## src/rtl/reduce_combine_ctrl.sv

```systemverilog
// Reduction-tree combine node: merges child flits per context into one uptree result flit.
// Latency: 1 cycle from the completing accept to out_valid.
// Backpressure: in_ready drops while a result is held and out_ready is low; the pending result is held stable.
//
// Ports:
//   clk        single clock, all state on the rising edge
//   rst        asynchronous active-low reset (release synchronous to clk)
//   in_flit    76-bit input flit {children, valid, dst, src, ctx, tag, algtype, op, payload}
//   in_valid   input flit offered; in_ready accepts it
//   out_flit   73-bit combined result {valid, dst, src, ctx, tag, algtype, op, payload}
//   out_valid  result valid; out_ready accepts it
//   err        one-cycle pulse for every dropped flit
//   busy       per-entry open flags of the 4-entry context table
module reduce_combine_ctrl #(
  parameter logic [2:0] RANK_X   = 3'b0,
  parameter logic [2:0] RANK_Y   = 3'b0,
  parameter logic [2:0] RANK_Z   = 3'b0,
  parameter logic [2:0] PARENT_X = 3'b0,
  parameter logic [2:0] PARENT_Y = 3'b0,
  parameter logic [2:0] PARENT_Z = 3'b0,
  parameter bit         IS_ROOT  = 1'b0
) (
  input  logic        clk,
  input  logic        rst,
  input  logic [75:0] in_flit,
  input  logic        in_valid,
  output logic        in_ready,
  output logic [72:0] out_flit,
  output logic        out_valid,
  input  logic        out_ready,
  output logic        err,
  output logic [3:0]  busy
);

  localparam logic [8:0] SRC_COORD = {RANK_X, RANK_Y, RANK_Z};
  // The root of the tree addresses its result to itself.
  localparam logic [8:0] DST_COORD = IS_ROOT ? SRC_COORD : {PARENT_X, PARENT_Y, PARENT_Z};

  localparam logic [3:0] OP_SUM = 4'd0;
  localparam logic [3:0] OP_MAX = 4'd1;
  localparam logic [3:0] OP_MIN = 4'd2;
  localparam logic [3:0] OP_AND = 4'd3;
  localparam logic [3:0] OP_OR  = 4'd4;
  localparam logic [3:0] OP_XOR = 4'd5;

  // Input flit fields
  logic [2:0]  f_children;
  logic        f_vld;
  logic [7:0]  f_ctx;
  logic [7:0]  f_tag;
  logic [1:0]  f_alg;
  logic [3:0]  f_op;
  logic [31:0] f_pay;

  assign f_children = in_flit[75:73];
  assign f_vld      = in_flit[72];
  assign f_ctx      = in_flit[53:46];
  assign f_tag      = in_flit[45:38];
  assign f_alg      = in_flit[37:36];
  assign f_op       = in_flit[35:32];
  assign f_pay      = in_flit[31:0];

  // Incoming routing fields are replaced by this node's own coordinates.
  logic unused_route;
  assign unused_route = ^in_flit[71:54];

  // Context table
  logic [3:0]  ent_open;
  logic [3:0]  ent_rem [4];
  logic [31:0] ent_acc [4];
  logic [3:0]  ent_op  [4];
  logic [1:0]  ent_alg [4];
  logic [7:0]  ent_tag [4];
  logic [7:0]  ent_ctx [4];

  function automatic logic [31:0] combine(input logic [3:0] op,
                                          input logic [31:0] a,
                                          input logic [31:0] b);
    logic [31:0] r;
    case (op)
      OP_SUM:  r = a + b;
      OP_MAX:  r = (a > b) ? a : b;
      OP_MIN:  r = (a < b) ? a : b;
      OP_AND:  r = a & b;
      OP_OR:   r = a | b;
      OP_XOR:  r = a ^ b;
      default: r = a;
    endcase
    return r;
  endfunction

  logic        accept;
  logic [1:0]  idx;
  logic        op_ok;
  logic        hit_open;
  logic        key_match;
  logic        drop;
  logic        do_open;
  logic        do_comb;
  logic [3:0]  rem_next;
  logic [31:0] comb_acc;
  logic        complete;
  logic [31:0] res_acc;
  logic [1:0]  res_alg;

  // A held result only blocks input when downstream is not draining it this cycle.
  assign in_ready = rst & (~out_valid | out_ready);

  assign accept    = in_valid & in_ready & f_vld;
  assign idx       = f_ctx[1:0];
  assign op_ok     = (f_op <= OP_XOR);
  assign hit_open  = ent_open[idx];
  // Entries are indexed by ctx[1:0] only, so the full context must also agree.
  assign key_match = (ent_ctx[idx] == f_ctx) && (ent_tag[idx] == f_tag) && (ent_op[idx] == f_op);

  assign drop    = accept & (~op_ok | (hit_open & ~key_match));
  assign do_open = accept & op_ok & ~hit_open;
  assign do_comb = accept & op_ok & hit_open & key_match;

  assign rem_next = ent_rem[idx] - 4'd1;
  assign comb_acc = combine(f_op, ent_acc[idx], f_pay);

  // Leaf flits complete immediately; otherwise the last outstanding child completes.
  assign complete = (do_open & (f_children == 3'd0)) | (do_comb & (rem_next == 4'd0));
  assign res_acc  = do_open ? f_pay : comb_acc;
  assign res_alg  = do_open ? f_alg : ent_alg[idx];

  always_ff @(posedge clk or negedge rst) begin
    if (!rst) begin
      ent_open <= '0;
      for (int k = 0; k < 4; k++) begin
        ent_rem[k] <= '0;
        ent_acc[k] <= '0;
        ent_op[k]  <= '0;
        ent_alg[k] <= '0;
        ent_tag[k] <= '0;
        ent_ctx[k] <= '0;
      end
    end else if (do_open) begin
      ent_open[idx] <= (f_children != 3'd0);
      ent_rem[idx]  <= {1'b0, f_children};
      ent_acc[idx]  <= f_pay;
      ent_op[idx]   <= f_op;
      ent_alg[idx]  <= f_alg;
      ent_tag[idx]  <= f_tag;
      ent_ctx[idx]  <= f_ctx;
    end else if (do_comb) begin
      ent_acc[idx] <= comb_acc;
      ent_rem[idx] <= rem_next;
      if (rem_next == 4'd0) begin
        ent_open[idx] <= 1'b0;
      end
    end
  end

  always_ff @(posedge clk or negedge rst) begin
    if (!rst) begin
      out_valid <= 1'b0;
      out_flit  <= '0;
      err       <= 1'b0;
    end else begin
      err <= drop;
      // complete can only occur when in_ready is high, i.e. the output slot is free or draining.
      if (complete) begin
        out_valid <= 1'b1;
        out_flit  <= {1'b1, DST_COORD, SRC_COORD, f_ctx, f_tag, res_alg, f_op, res_acc};
      end else if (out_ready) begin
        out_valid <= 1'b0;
      end
    end
  end

  assign busy = ent_open;

endmodule

```

## config.mk

```make
export PLATFORM = asap7
export DESIGN_NAME = reduce_combine_ctrl
export DESIGN_NICKNAME = d
export VERILOG_FILES = /design/src/rtl/reduce_combine_ctrl.sv
export SDC_FILE = /design/constraint.sdc
export NUM_CORES = 1
export LEC_CHECK = 0
export ABC_AREA = 0
export BUFFER_PORTS_ARGS = -buffer_cell BUFx2_ASAP7_75t_R
export CORE_UTILIZATION = 55
export CORNER = WC
export DETAILED_ROUTE_END_ITERATION = 6
export HOLD_SLACK_MARGIN = 8.0
export PLACE_DENSITY_LB_ADDON = 0.25
export SLEW_MARGIN = 20
export SYNTH_ARGS = -nofsm -noshare
export SYNTH_HDL_FRONTEND = slang
export SYNTH_SLANG_ARGS = --single-unit
```

## constraint.sdc

```tcl
# times in ps, capacitances in fF
create_clock -name clk -period 2180 [get_ports clk]
set_clock_uncertainty 20 [all_clocks]
set_input_delay 109 -clock clk [delete_from_list [all_inputs] [get_ports clk]]
set_output_delay 109 -clock clk [all_outputs]
set_load 2 [all_outputs]
```

## asap7_excerpts/config.mk

```make
# From asap7/config.mk (excerpt)
# The design's config.mk overrides what is set with ?=.
export DONT_USE_CELLS          = *x1p*_ASAP7* *xp*_ASAP7*
export DONT_USE_CELLS          += SDF* ICG*
export MIN_ROUTING_LAYER       ?= M2
export MIN_CLK_ROUTING_LAYER   ?= M4
export MAX_ROUTING_LAYER       ?= M7
```

## asap7_excerpts/tech.lef

```lef
# From asap7/lef/asap7_tech_1x_201209.lef (excerpt)
LAYER M2
  TYPE ROUTING ;
  DIRECTION HORIZONTAL ;
  WIDTH 0.018 ;
  PITCH 0.045 0.036 ;
END M2
LAYER M3
  TYPE ROUTING ;
  DIRECTION VERTICAL ;
  PITCH 0.036 ;
  WIDTH 0.018 ;
END M3
LAYER M4
  TYPE ROUTING ;
  DIRECTION HORIZONTAL ;
  PITCH 0.048 ;
  WIDTH 0.024 ;
END M4
LAYER M5
  TYPE ROUTING ;
  DIRECTION VERTICAL ;
  PITCH 0.048 ;
  WIDTH 0.024 ;
END M5
LAYER M6
  TYPE ROUTING ;
  DIRECTION HORIZONTAL ;
  PITCH 0.064 ;
  WIDTH 0.032 ;
END M6
LAYER M7
  TYPE ROUTING ;
  DIRECTION VERTICAL ;
  PITCH 0.064 ;
  WIDTH 0.032 ;
  TYPE ROUTING ;
  DIRECTION VERTICAL ;
END M7
# From asap7/lef/asap7sc7p5t_28_R_1x_220121a.lef (excerpt)
SITE asap7sc7p5t
  CLASS CORE ;
  SIZE 0.054 BY 0.270 ;
END asap7sc7p5t
```

## asap7_excerpts/setRC.tcl

```tcl
# From asap7/setRC.tcl (excerpt)
# Resistance in kohm and capacitance in fF, per um of wire. Final timing uses extracted values instead.
set_layer_rc -layer M2 -resistance 4.62311E-02 -capacitance 1.84542E-01
set_layer_rc -layer M3 -resistance 3.63251E-02 -capacitance 1.53955E-01
set_layer_rc -layer M4 -resistance 2.03083E-02 -capacitance 1.89434E-01
set_layer_rc -layer M5 -resistance 1.93005E-02 -capacitance 1.71593E-01
set_layer_rc -layer M6 -resistance 1.18619E-02 -capacitance 1.76146E-01
set_layer_rc -layer M7 -resistance 1.25311E-02 -capacitance 1.47030E-01
set_wire_rc -signal -resistance 3.23151E-02 -capacitance 1.73323E-01
set_wire_rc -clock -resistance 5.13971E-02 -capacitance 1.44549E-01
```

## asap7_excerpts/cells.lib

```liberty
/* Parts of the Liberty data used for synthesis and timing (excerpt, values as in the source).
   Cells: for some kinds of gate, the type with the most total area after synthesis of the first
   run. Some cells of the worst setup path after synthesis of the first run are included. Some of
   that path's arcs have their delay table, with only the index points near the path's slews and
   loads. Of an arc's conditions, only those that set its delay on the path are kept. The other
   tables are samples, cut to their first index points. All files have the units and conditions of
   the first. Other cells, attributes and tables are omitted. */
/* asap7/lib/NLDM/asap7sc7p5t_AO_RVT_SS_nldm_211120.lib.gz */
library (asap7sc7p5t_AO_RVT_SS_nldm_211120) {
  delay_model : table_lookup;
  capacitive_load_unit (1,ff);
  leakage_power_unit : "1pW";
  time_unit : "1ps";
  voltage_unit : "1V";
  nom_temperature : 100;
  nom_voltage : 0.63;
  operating_conditions (PVT_0P63V_100C) {
    process : 1;
    temperature : 100;
    voltage : 0.63;
  }
  lu_table_template (delay_template_7x7_x1) {
    variable_1 : input_net_transition;
    variable_2 : total_output_net_capacitance;
  }
  power_lut_template (power_template_7x7_x1) {
    variable_1 : input_transition_time;
    variable_2 : total_output_net_capacitance;
  }
  cell (AO21x1_ASAP7_75t_R) {
    area : 0.08748;
    leakage_power () {
      value : 1595.57;
    }
    pin (Y) {
      direction : output;
      function : "(A1 * A2) + (B)";
      internal_power () {
        related_pin : "B";
        when : "(!A1 * !A2)";
        rise_power (power_template_7x7_x1) {
          index_1 ("5, 10");
          index_2 ("0.72, 1.44");
          values ( \
            "0.0825674, 0.085276", \
            "0.0801757, 0.0829891" \
          );
        }
      }
    }
    pin (A1) {
      direction : input;
      capacitance : 0.514506;
    }
    pin (A2) {
      direction : input;
      capacitance : 0.528252;
    }
    pin (B) {
      direction : input;
      capacitance : 0.529141;
    }
  }
  cell (AO32x1_ASAP7_75t_R) {
    area : 0.11664;
    pin (Y) {
      direction : output;
      function : "(A1 * A2 * A3) + (B1 * B2)";
      timing () {
        related_pin : "A1";
        timing_sense : positive_unate;
        timing_type : combinational;
        when : "(A2 * A3 * B1 * !B2)";
        cell_fall (delay_template_7x7_x1) {
          index_1 ("20, 40");
          index_2 ("0.72, 1.44, 2.88");
          values ( \
            "43.9516, 49.1424, 57.7507", \
            "48.6296, 53.8153, 62.4111" \
          );
        }
      }
    }
    pin (A1) {
      direction : input;
      capacitance : 0.466978;
    }
    pin (A2) {
      direction : input;
      capacitance : 0.382854;
    }
    pin (A3) {
      direction : input;
      capacitance : 0.431154;
    }
    pin (B1) {
      direction : input;
      capacitance : 0.415392;
    }
    pin (B2) {
      direction : input;
      capacitance : 0.373094;
    }
  }
}
/* asap7/lib/NLDM/asap7sc7p5t_INVBUF_RVT_SS_nldm_220122.lib.gz */
library (asap7sc7p5t_INVBUF_RVT_SS_nldm_211120) {
  lu_table_template (delay_template_7x7_x1) {
    variable_1 : input_net_transition;
    variable_2 : total_output_net_capacitance;
  }
  cell (BUFx2_ASAP7_75t_R) {
    area : 0.0729;
    pin (Y) {
      direction : output;
      function : "A";
      timing () {
        related_pin : "A";
        timing_sense : positive_unate;
        timing_type : combinational;
        cell_rise (delay_template_7x7_x1) {
          index_1 ("5, 10, 20, 40, 80");
          index_2 ("2.88, 5.76, 11.52, 23.04");
          values ( \
            "29.7048, 39.3654, 58.0474, 95.0163", \
            "31.6256, 41.1868, 59.9505, 96.839", \
            "35.1704, 44.8399, 63.53, 100.531", \
            "41.9959, 51.6744, 70.2806, 107.291", \
            "52.3365, 62.1418, 80.8792, 117.768" \
          );
        }
      }
    }
    pin (A) {
      direction : input;
      capacitance : 0.5065;
    }
  }
  cell (INVx1_ASAP7_75t_R) {
    area : 0.04374;
    pin (Y) {
      direction : output;
      function : "!A";
      timing () {
        related_pin : "A";
        timing_sense : negative_unate;
        timing_type : combinational;
        cell_rise (delay_template_7x7_x1) {
          index_1 ("80, 160, 320");
          index_2 ("0.72, 1.44, 2.88");
          values ( \
            "26.7299, 36.0015, 49.924", \
            "35.0102, 47.861, 67.3146", \
            "45.5214, 63.2034, 89.6068" \
          );
        }
      }
    }
    pin (A) {
      direction : input;
      capacitance : 0.578766;
    }
  }
}
/* asap7/lib/NLDM/asap7sc7p5t_OA_RVT_SS_nldm_211120.lib.gz */
library (asap7sc7p5t_OA_RVT_SS_nldm_211120) {
  lu_table_template (delay_template_7x7_x1) {
    variable_1 : input_net_transition;
    variable_2 : total_output_net_capacitance;
  }
  cell (OA211x2_ASAP7_75t_R) {
    area : 0.11664;
    pin (Y) {
      direction : output;
      function : "(A1 * B * C) + (A2 * B * C)";
      timing () {
        related_pin : "A1";
        timing_sense : positive_unate;
        timing_type : combinational;
        cell_fall (delay_template_7x7_x1) {
          index_1 ("10, 20, 40");
          index_2 ("1.44, 2.88, 5.76");
          values ( \
            "49.9649, 56.0692, 65.7736", \
            "52.2261, 58.3237, 67.9616", \
            "56.8861, 62.9885, 72.6912" \
          );
        }
      }
    }
    pin (A1) {
      direction : input;
      capacitance : 0.452518;
    }
    pin (A2) {
      direction : input;
      capacitance : 0.481403;
    }
    pin (B) {
      direction : input;
      capacitance : 0.364942;
    }
    pin (C) {
      direction : input;
      capacitance : 0.375156;
    }
  }
}
/* asap7/lib/NLDM/asap7sc7p5t_SEQ_RVT_SS_nldm_220123.lib */
library (asap7sc7p5t_SEQ_RVT_SS_nldm_220123) {
  power_lut_template (passive_power_template_7x1) {
    variable_1 : input_transition_time;
  }
  cell (DFFASRHQNx1_ASAP7_75t_R) {
    area : 0.37908;
    leakage_power () {
      value : 4004.39;
    }
    pin (QN) {
      direction : output;
      function : "IQN";
    }
    pin (CLK) {
      direction : input;
      capacitance : 0.433982;
      internal_power () {
        when : "(!D * !RESETN * !SETN * !QN)";
        rise_power (passive_power_template_7x1) {
          index_1 ("5, 10");
          values ( \
            "0.212268, 0.210696" \
          );
        }
      }
    }
    pin (D) {
      direction : input;
      capacitance : 0.527811;
    }
    pin (RESETN) {
      direction : input;
      capacitance : 0.704025;
    }
    pin (SETN) {
      direction : input;
      capacitance : 1.02641;
    }
    ff (IQN,IQNN) {
      clear : "!SETN";
      clocked_on : "CLK";
      next_state : "!D";
      preset : "!RESETN";
    }
  }
}
/* asap7/lib/NLDM/asap7sc7p5t_SIMPLE_RVT_SS_nldm_211120.lib.gz */
library (asap7sc7p5t_SIMPLE_RVT_SS_nldm_211120) {
  lu_table_template (delay_template_7x7_x1) {
    variable_1 : input_net_transition;
    variable_2 : total_output_net_capacitance;
  }
  cell (AND2x2_ASAP7_75t_R) {
    area : 0.08748;
    leakage_power () {
      value : 2258.46;
    }
    pin (Y) {
      direction : output;
      function : "(A * B)";
      timing () {
        related_pin : "B";
        timing_sense : positive_unate;
        timing_type : combinational;
        cell_rise (delay_template_7x7_x1) {
          index_1 ("10, 20, 40, 80, 160");
          index_2 ("1.44, 2.88");
          values ( \
            "29.6422, 35.3243", \
            "32.8624, 38.5289", \
            "39.1545, 44.7979", \
            "48.3686, 54.1786", \
            "61.0362, 67.081" \
          );
        }
      }
    }
    pin (A) {
      direction : input;
      capacitance : 0.447496;
    }
    pin (B) {
      direction : input;
      capacitance : 0.490388;
    }
  }
  cell (FAx1_ASAP7_75t_R) {
    area : 0.20412;
    pin (CON) {
      direction : output;
      function : "(!A * !B) + (!A * !CI) + (!B * !CI)";
      timing () {
        related_pin : "B";
        timing_sense : negative_unate;
        timing_type : combinational;
        when : "(!A * CI)";
        cell_rise (delay_template_7x7_x1) {
          index_1 ("5, 10, 20");
          index_2 ("1.44, 2.88, 5.76, 11.52");
          values ( \
            "40.9516, 59.4322, 96.078, 169.004", \
            "42.1087, 60.6915, 97.3902, 170.419", \
            "44.8425, 63.7825, 100.404, 173.559" \
          );
        }
      }
    }
    pin (SN) {
      direction : output;
      function : "(A * B * !CI) + (A * !B * CI) + (!A * B * CI) + (!A * !B * !CI)";
    }
    pin (A) {
      direction : input;
      capacitance : 1.68142;
    }
    pin (B) {
      direction : input;
      capacitance : 1.83977;
    }
    pin (CI) {
      direction : input;
      capacitance : 1.3961;
    }
  }
}
```

# Use of the excerpt's cells after synthesis of the first run
[synth_cell_usage]
columns = ["lib_cell", "count", "area_um2"]
rows = [
  ["DFFASRHQNx1", 293, 111.070],
  ["AO21x1", 243, 21.258],
  ["AND2x2", 171, 14.959],
  ["BUFx2", 162, 11.810],
  ["OA211x2", 99, 11.547],
  ["INVx1", 203, 8.879],
  ["AO32x1", 12, 1.400],
  ["FAx1", 2, 0.408],
  ["types not in the excerpt (37)", 1106, 121.583],
  ["all cells", 2291, 302.914],
]

# Slew, load and delay along the worst setup path after synthesis of the first run
# OpenSTA, ideal clock, no wires.
[synth_launch]
path_kind = "input -> register"
input_arrival_ps = 109.0
[synth_path_arcs]
columns = ["lib_cell", "pins", "edges", "in_slew_ps", "fanout", "load_cap_fF", "cell_delay_ps"]
rows = [
  ["BUFx2", "A to Y", "rise to rise", 0.0, 10, 4.95, 34.8],
  ["BUFx2", "A to Y", "rise to rise", 40.7, 10, 6.59, 54.5],
  ["NAND2x1", "B to Y", "rise to fall", 52.3, 1, 0.36, 16.3],
  ["OA211x2", "B to Y", "fall to fall", 18.1, 2, 0.98, 55.0],
  ["OR2x2", "A to Y", "fall to fall", 22.2, 6, 3.30, 46.4],
  ["AND2x2", "B to Y", "fall to fall", 26.8, 1, 1.84, 37.5],
  ["FAx1", "B to CON", "fall to rise", 17.5, 3, 3.37, 69.3],
  ["FAx1", "B to CON", "rise to fall", 125.3, 4, 3.38, 85.1],
  ["INVx1", "A to Y", "fall to rise", 100.4, 2, 1.39, 38.3],
  ["AND2x2", "B to Y", "rise to rise", 47.0, 1, 0.81, 38.3],
  ["AOI221x1", "B1 to Y", "rise to fall", 15.2, 1, 0.54, 19.9],
  ["OA33x2", "B3 to Y", "fall to fall", 33.5, 4, 2.35, 67.5],
  ["AO32x1", "A1 to Y", "fall to fall", 31.8, 5, 2.69, 59.4],
  ["OA211x2", "A1 to Y", "fall to fall", 37.4, 2, 0.97, 54.3],
  ["OA211x2", "A2 to Y", "fall to fall", 22.1, 2, 1.02, 51.3],
  ["OR3x1", "B to Y", "fall to fall", 22.4, 1, 0.77, 46.5],
  ["XNOR2x2", "B to Y", "fall to rise", 19.5, 1, 0.48, 43.1],
  ["AO221x1", "B1 to Y", "rise to rise", 13.5, 2, 0.86, 37.2],
  ["AND2x2", "B to Y", "rise to rise", 23.4, 4, 1.76, 35.2],
  ["AO221x1", "A1 to Y", "rise to rise", 21.2, 1, 0.53, 41.0],
]
[synth_capture]
arrival_time_ps = 1040.0
t_required_ps = 2124.2
path_slack_ps = 1084.2

==> impl_results.md, run 1 <==
* Final setup fails at 0
* Mapped Cells at 2291
* Synth area leader: DFFASRHQNx1
* H-tree Lvls at 1
* Die height at 25.47 µm
* Chip width at 25.47 µm
* Final routed DRC violation total at 0
* CP max stage cell: BUFx5
* Final wirelength at 7412 µm
* GP Congestion at 0.6115
* Fin Setup TNS at 0 ps
* Final nets at 2717
* Minimum hold slack at 13.43 ps
* Cell variety after synth at 45
* CTS tree: built
* Max clock buf depth at 3
* Worst EP arrival at 1408 ps
* Top cell type's share of synthesized area at 36.67%
* R2R Setup Slk at 1096 ps
* RSZ-0062 raised after global routing: no
* HP Class: primary input to flop
* IO Port Bufs at 123
* Critical Path RT at 2275 ps
* Max cap viols at 0
* Synthesis-to-layout area growth at 9.602%
* Initial DRT Pass Iterations at 4
* Most frequent cells after synthesis: DFFASRHQNx1 (293), AO21x1 (243), INVx1 (203)
* Ports at 160
* GRT Total Usage at 13.47%
* Slowest stage delay, CP at 123 ps
* Synth area leaders: DFFASRHQNx1 (37%), AO21x1 (7.0%), AND2x2 (4.9%), NAND2x1 (4.7%), OA21x2 (4.5%)
* CP Max Fanout at 65
* Post-CTS sizing at 0
* Fill count at 2812
* Power Total at 0.0003469 W
* Seq cells post-synth at 293
* Cell Count, Final, Fillers Out at 2820
* Slew Viols, Final at 0
* Root Buffer: BUFx8
* Seq/Total Area, Yosys at 36.67%
* CP Launch Type: primary input
* Remaining global-route overflow at 0
* Count leader, synth: DFFASRHQNx1
* Async SR Flop Fraction at 100.0%
* Initial Utilization at 55.66%
* Post-Place Cells at 2754
* Final Hold Fails at 0
* Setup CP Type: primary input to flop
* Top FF cell, synth: DFFASRHQNx1
* Max frequency at 0.7614 GHz
* Die Area at 648.6 µm²
* Synth Warn # at 1
* FP Rows at 86
* CTS sink cnt at 293
* DRT iter0 DRCs at 594
* Measured slew at the worst slew-check pin at 242.0 ps
* Vias in the first global route at 20850
* Clk slew on worst S/H paths at 25 ps
* Leakage Power at 3350 nW
* Core ar. at 544.2 µm²
* Power Density at 1045 nW/µm²
* Slew HR at 24.36%
* Vias at 23340
* Final ANT Viol Nets at 0
* Final period utilization at 60.25%
* Status: completed
* Share of layout cells above drive strength 1 at 31.16%
* Vias/cell at 8.275
* Crit-path most repeated cell: OA211x2
* Ant diodes at 0
* Fin crit period at 1313 ps
* Post-DP HPWL at 5142 µm
* WL/cell at 2.628 µm
* CP endpoint kind: flop
* Mapped Area at 302.9 µm²
* Peak supply drop at 550.0 µV
* Largest net degree at the start of global routing at 76
* Mapped Avg Cell Area at 0.1322 µm²
* Num CTS Buffers at 19
* Critical Path, Cell by Cell: BUFx8, BUFx5, BUFx5, BUFx16f, NAND2x1, OA211x2, AO21x1, FAx1, FAx1, INVx1, AND2x2, AOI221x1, OA33x2, AO32x1, OA211x2, OA211x2, OA21x2, AND5x1, OR3x1, AO221x1, OA21x2
* First-pass GRT wire length at 11280 µm
* Worst-Skew Late Latency at 133 ps
==> critical path: cells and delay by family <==
family / cells / cell delay [ps]
AOI/OAI and AO/OA: 10 / 570
adders and majority gates: 2 / 191
buffers and inverters: 5 / 338
and+or+nand+nor: 4 / 141
==> state kept, by name, summed over array words and instances (netlist names) <==
register	count
ent_acc	128
out_flit	55
ent_ctx	32
ent_tag	32
ent_op	16
ent_rem	16
ent_alg	8
busy	4
err	1
out_valid	1
==> metrics by stage <==
step	setup WS, ps	util, %	cell area (µm²)
6_report	866.6	61.01	332.0
5_1_grt	847.0	61.01	332.0
4_1_cts	843.8	60.60	329.8
3_5_place_dp	715.7	58.86	320.3
3_3_place_gp	721.8	58.78	319.9
2_1_floorplan	1084	-	316.4
==> cell families (layout without fill, tap and decap cells) <==
group / count (synthesis) / in the layout / share of synthesized area (%)
xor gates and xnor gates: 43 / 43 / 2.277
DFF: 293 / 293 / 36.67
buffers and inverters: 379 / 427 / 7.340
adders and majority gates: 34 / 34 / 1.521
and+or+nand+nor: 732 / 732 / 21.74
other: 2 / 311 / 0.02888
AOI/OAI and AO/OA: 808 / 808 / 30.42
==> cell type report <==
type	count	area (µm²)	area share [%]
Tap cell	172	5.016	1.511
Tie cell	311	13.60	4.097
Clock buffer	26	6.809	2.051
Timing Repair Buffer	190	15.99	4.818
Multi-Input combinational cell	1617	169.5	51.06
Inverter	203	8.908	2.683
Clock inverter	8	1.064	0.3206
Sequential cell	293	111.1	33.45
==> layer usage <==
layer / wire length (µm) / global-route usage (%)
M6: 0 / 0
M2: 2458 / 31.82
M5: 274 / 3.204
M4: 1014 / 2.783
M7: 1 / 0
M3: 3663 / 28.00
==> cells in the final DEF (no fill, tap or decap), drive strengths merged, types with 54 or more instances in the layout <==
| cell type | n |
|---|---|
| BUF | 216 |
| DFFASRHQN | 293 |
| TIEHI | 293 |
| INV | 210 |
| AO21 | 243 |
| OA21 | 134 |
| AND2 | 171 |
| AND3 | 79 |
| AOI21 | 110 |
| OAI21 | 54 |
| OA211 | 99 |
| OR2 | 69 |
| NOR2 | 133 |
| NAND2 | 162 |
==> where the power goes <==
part	switching (W)	internal, W	leakage (nW)
combinational	0.0000562	0.0000530	2390
sequential	0.00000932	0.000126	796
clock	0.0000466	0.0000529	160
==> worst paths after layout <==
check,start,cells after the start,to
worst max-delay path,in_flit[47],21,ent_acc[63]
worst min-delay path,in_flit[52],2,ent_ctx[22]
worst max register to register,ent_acc[0],18,ent_acc[63]
worst min register to register,ent_rem[13],1,ent_rem[13]
max in group asynchronous,rst,6,ent_acc[58]
min in group asynchronous,rst,3,out_flit[35]
==> repair_timing <==
item / in CTS / in global routing
hold buffers: 22 / 0
endpoints found under the hold margin: 102 / 0
setup buffers: 0 / 0
Power figures use the tool's default switching activity.
==> run 2: changes to the inputs <==
clock period = 1354 ps   (was 2180 ps; I/O delays follow)
==> impl_results.md, run 2 (synthesis gave the netlist of run 1 again) <==
* Critical Path RT at 1428 ps (-847 ps)
* Minimum hold slack at 13.05 ps (-0.3841 ps)
* GP Congestion at 0.6109 (about the same)
* Post-DP HPWL at 5266 µm (+2.4%)
* Final wirelength at 7653 µm (+3.3%)
* Share of layout cells above drive strength 1 at 32.53% (+1.4 points)
* Ant diodes at 0 (unchanged)
* Vias in the first global route at 21020 (+0.82%)
* CP Launch Type: flop
* Synthesis-to-layout area growth at 10.53%
* CTS sink cnt at 293 (unchanged)
* Max clock buf depth at 3 (unchanged)
* FP Rows at 86 (unchanged)
* Slew Viols, Final at 0 (unchanged)
* First-pass GRT wire length at 11560 µm (+2.5%)
* IO Port Bufs at 123 (unchanged)
* CTS tree: built
* Status: completed
* HP Class: primary input to flop
* Max reg flops at 128 (unchanged)
* RSZ-0062 raised after global routing: no
* WL/cell at 2.663 µm (+1.3%)
* Fin Setup TNS at 0 ps (unchanged)
* Peak supply drop at 936.8 µV (+70%)
* Power Density at 1655 nW/µm² (+58%)
* Leakage Power at 3361 nW (+0.34%)
* Measured slew at the worst slew-check pin at 285.2 ps (+43.19 ps)
* Root Buffer: BUFx8
* Initial Utilization at 55.66% (unchanged)
* Max frequency at 0.9216 GHz
* Largest Register: ent_acc
* Worst-Skew Late Latency at 134 ps (about the same)
* H-tree Lvls at 1 (unchanged)
* Largest registers: ent_acc (128), out_flit (55)
* Largest net degree at the start of global routing at 78 (+2.6%)
* Vias/cell at 8.279 (about the same)
* Final routed DRC violation total at 0 (unchanged)
* Initial DRT Pass Iterations at 4 (unchanged)
* Max cap viols at 0 (unchanged)
* DRT iter0 DRCs at 639 (+7.6%)
* Final period utilization at 80.14%
* Remaining global-route overflow at 0 (unchanged)
* CP endpoint kind: flop
* CP Max Fanout at 8 (-88%)
* Worst EP arrival at 1159 ps (-249 ps)
* Die height at 25.47 µm (unchanged)
* Final ANT Viol Nets at 0 (unchanged)
* Chip width at 25.47 µm (unchanged)
* Die Area at 648.6 µm² (unchanged)
* Core ar. at 544.2 µm² (unchanged)
* Final nets at 2772 (+2.0%)
* Final Hold Fails at 0 (unchanged)
* Final setup fails at 0 (unchanged)
* Vias at 23790 (+2.0%)
* Ports at 160 (unchanged)
* Clk slew on worst S/H paths at 23 ps (-2 ps)
* Fill count at 2811 (-0.036%)
* GRT Total Usage at 13.93% (+0.46 points)
* Fin crit period at 1085 ps
* Setup CP Type: flop to flop
* Slew HR at 10.87% (-13 points)
* Commonest non-fill, non-tap cells in the layout: DFFASRHQNx1 (293), TIEHIx1 (293), AO21x1 (243), BUFx2 (221), INVx1 (201)
* Num CTS Buffers at 18 (-1)
run 2: changes by cell type in the layout (fill, tap and decap cells not counted), moves of 2 or more:
cell / change
BUFx8: -2
BUFx3: +5
BUFx16f: -3
BUFx2: +57
INVx3: -3
BUFx6f: +2
BUFx10: -3
INVx4: +2
run 2: worst paths after layout:
kind,from,to,slack (ps),cells past startpoint
worst max-delay path,ent_acc[33],ent_acc[23],269,17
worst min-delay path,in_flit[16],ent_acc[48],13,3
worst max register to register,ent_acc[33],ent_acc[23],269,17
worst min register to register,ent_acc[107],ent_acc[107],64,1
max in group asynchronous,rst,ent_acc[14],1048,5
min in group asynchronous,rst,out_flit[35],16,4
run 2: routing by layer:
metal	GRT usage [%]	share of wire [%]	routed length, µm
M7	0	0	0
M6	0	0.039	3
M5	2.738	3.1	234
M4	2.586	14	1109
M3	29.52	50	3840
M2	32.99	32	2464
run 2: layout make-up:
type | count | area, µm² | share of cell area, %
tap | 172 | 5.016 | 1.498
tie | 311 | 13.60 | 4.063
sequential | 293 | 111.1 | 33.17
timing repair buffer | 246 | 19.23 | 5.744
inverter | 203 | 8.908 | 2.661
clock buffer | 25 | 6.415 | 1.916
clock inverter | 7 | 1.035 | 0.3092
multi-input combinational | 1617 | 169.5 | 50.64
run 2: per-stage QoR:
stage	worst slack, ps	total power, W	utilization, %	instance area, µm²	instances
CTS	279.5	0.0005530	61.39	334.1	2870
detailed placement	170.7	0.0003964	58.95	320.8	2758
finish	268.9	0.0005542	61.53	334.8	2874
global placement	174.3	0.0003939	58.85	320.3	2754
global route	241.1	0.0005698	61.53	334.8	2874
floorplan	299.5	0.0003693	-	316.4	2600
run 2: critical path, cell delays in order (launching register included):
cell	delay [ps]
DFFASRHQNx1	97
NAND2x1	18
OA211x2	62
AO21x1	70
FAx1	95
FAx1	96
INVx1	42
AND2x2	40
AOI221x1	22
OA33x2	72
AO32x1	68
OA211x2	59
OA211x2	54
OR3x1	52
XNOR2x2	45
AO221x1	45
AND2x2	43
AO221x1	44
run 2: where the power goes:
part,switching (W),internal (W)
registers,0.0000151,0.000202
clock network,0.0000744,0.0000804
logic,0.0000920,0.0000865
run 2: timing repair:
item,4_1_cts,5_1_grt
endpoints found under the hold margin,224,0
setup buffers,0,0
endpoints found under the setup margin,0,0
hold buffers,80,0
gates resized for setup,0,0
==> run 3: changes to the inputs <==
clock period = 1053 ps   (was 1354 ps; I/O delays follow)
==> impl_results.md, run 3 (synthesis gave the netlist of run 1 again) <==
* Status: completed
* Slew Viols, Final at 0 (unchanged)
* Power Density at 2084 nW/µm² (+26%)
* CTS sink cnt at 293 (unchanged)
* Final wirelength at 7783 µm (+1.7%)
* Ant diodes at 0 (unchanged)
* Sequential cell area at 111.1 µm² (unchanged)
* Fin Setup TNS at 0 ps (unchanged)
* CTS tree: built
* CP Launch Type: flop
* Largest registers: ent_acc (128), out_flit (55)
* Vias in the first global route at 21440 (+2.0%)
* Internal power at 0.0004752 W (+29%)
* Final period utilization at 96.16% (+16 points)
* Hold endpoint: out_flit[26]
* Synthesis-to-layout area growth at 13.18%
* Largest Register: ent_acc
* FP Rows at 86 (unchanged)
* Clk slew on worst S/H paths at 23 ps (about the same)
* Worst Hold Depth at 3 (unchanged)
* Max frequency at 0.9875 GHz (+7.2%)
* First-pass GRT wire length at 11770 µm (+1.8%)
* Critical Path RT at 1150 ps (-278 ps)
* Max clock buf depth at 3 (unchanged)
* Remaining global-route overflow at 0 (unchanged)
* GRT Total Usage at 14.14% (+0.22 points)
* WL/cell at 2.629 µm (-1.3%)
* Commonest non-fill, non-tap cells in the layout: DFFASRHQNx1 (293), TIEHIx1 (293), BUFx2 (291), AO21x1 (243), INVx1 (201)
* Leakage Power at 3515 nW (+4.6%)
* Max cap viols at 0 (unchanged)
* Die Area at 648.6 µm² (unchanged)
* Reg power frac at 39.2% (-0.2 points)
* Final setup fails at 0 (unchanged)
* Cell count of the worst reg-to-reg path at 18 (+1)
* Chip width at 25.47 µm (unchanged)
* Setup CP Type: flop to flop
* H-tree Lvls at 1 (unchanged)
* Multi-input logic area at 169.5 µm² (unchanged)
* Setup WS pre-CTS at 46.73 ps (-124.0 ps)
* Post-layout util at 63.00% (+1.5 points)
* Peak supply drop at 1315 µV (+40%)
* RSZ-0062 raised after global routing: no
* Final Hold Fails at 0 (unchanged)
* DRT iter0 DRCs at 777 (+22%)
* GP Congestion at 0.6238 (+2.1%)
* CP Launch Point: ent_acc[32]
* Die height at 25.47 µm (unchanged)
* IO Port Bufs at 123 (unchanged)
* Root Buffer: BUFx8
* Share of layout cells above drive strength 1 at 34.61% (+2.1 points)
* Num CTS Buffers at 18 (unchanged)
* Switching Share at 33.01% (+0.25 points)
* HP Class: primary input to flop
* HP Start: in_flit[26]
* Vias at 24110 (+1.3%)
* Logic pwr share at 33.4% (+0.7 points)
* RR Endpoint: ent_acc[95]
* Fill count at 2793 (-0.64%)
* Final setup margin at 40.39 ps (-228.5 ps)
* Final nets at 2858 (+3.1%)
* Largest net degree at the start of global routing at 89 (+14%)
* Core ar. at 544.2 µm² (unchanged)
* Worst-Skew Late Latency at 134 ps (about the same)
* Fin crit period at 1013 ps (-72.46 ps)
* Post-CTS sizing at 0 (unchanged)
* Worst EP arrival at 1109 ps (-50 ps)
* Initial Utilization at 55.66% (unchanged)
* Ports at 160 (unchanged)
* Final ANT Viol Nets at 0 (unchanged)
* CP Max Fanout at 6 (-2)
* Post-DP HPWL at 5294 µm (+0.53%)
* CP endpoint kind: flop
* Worst r2r src: ent_acc[32]
* R2R Setup Slk at 40 ps (-229 ps)
* Sw power at 0.0002359 W (+30%)
* Initial DRT Pass Iterations at 4 (unchanged)
* Slew HR at 25.44% (+15 points)
* Final routed DRC violation total at 0 (unchanged)
* Measured slew at the worst slew-check pin at 238.6 ps (-46.65 ps)
* Vias/cell at 8.144 (-1.6%)
* Max reg flops at 128 (unchanged)
* Clock power frac at 27.4% (-0.6 points)
==> run 3: worst max path at each step <==
stage,to,cells past startpoint
after floorplan,ent_acc[23],20
after global placement,ent_acc[119],19
after detailed placement,ent_acc[23],19
after CTS,ent_acc[95],18
after global routing,out_flit[31],18
final,ent_acc[95],18
==> run 3: routing by layer <==
metal	vias up	global-route usage (%)	routed length, µm	share of wire (%)
M1	8606	-	-	-
M3	1990	30.24	3935	51
M2	13300	32.79	2587	33
M7	-	0.03458	3	0.039
M4	197	3.123	1048	13
M6	4	0.01935	1	0.013
M5	5	2.650	206	2.6
==> run 3: area by class of cell <==
class / instances / share of cell area, %
multi-input combinational: 1617 / 49.45
sequential: 293 / 32.40
timing repair buffer: 332 / 7.910
tie: 311 / 3.968
inverter: 203 / 2.598
clock buffer: 24 / 1.782
tap: 172 / 1.463
clock inverter: 8 / 0.4338
==> run 3: power groups by stage <==
stage	clock (W)	sequential [W]	combinational, W
global placement	0	0.000284	0.000223
CTS	0.000196	0.000280	0.000235
finish	0.000196	0.000280	0.000239
global route	0.000204	0.000282	0.000248
floorplan	0	0.000282	0.000191
detailed placement	0	0.000285	0.000226
==> run 3: repair_timing <==
| action | 4_1_cts | 5_1_grt |
|---|---|---|
| setup buffers | 0 | 0 |
| hold buffers | 129 | 1 |
| endpoints found under the hold margin | 307 | 16 |
==> run 3: worst max-delay path, cell delays in order, from the launching register on <==
cell,delay [ps]
DFFASRHQNx1,92
NAND2x1,17
OA211x2,56
OR2x2,48
AND2x2,39
FAx1,63
FAx1,57
BUFx2,51
NOR2x1,18
AOI221x1,29
OA33x2,71
AO32x1,70
OA211x2,61
OA211x2,55
OA21x2,48
AND5x1,43
OR3x1,44
AO221x1,67
OA21x2,47
==> run 3: through the flow <==
stage | total power (W) | instances | hold WS, ps | area, µm²
3_3_place_gp | 0.0005078 | 2792 | 47.68 | 324.2
4_1_cts | 0.0007111 | 2953 | 8.368 | 341.2
5_1_grt | 0.0007336 | 2960 | 8.379 | 342.8
3_5_place_dp | 0.0005110 | 2792 | 47.83 | 324.2
6_report | 0.0007146 | 2960 | 10.47 | 342.8
2_1_floorplan | 0.0004739 | 2600 | 4.402 | 316.4
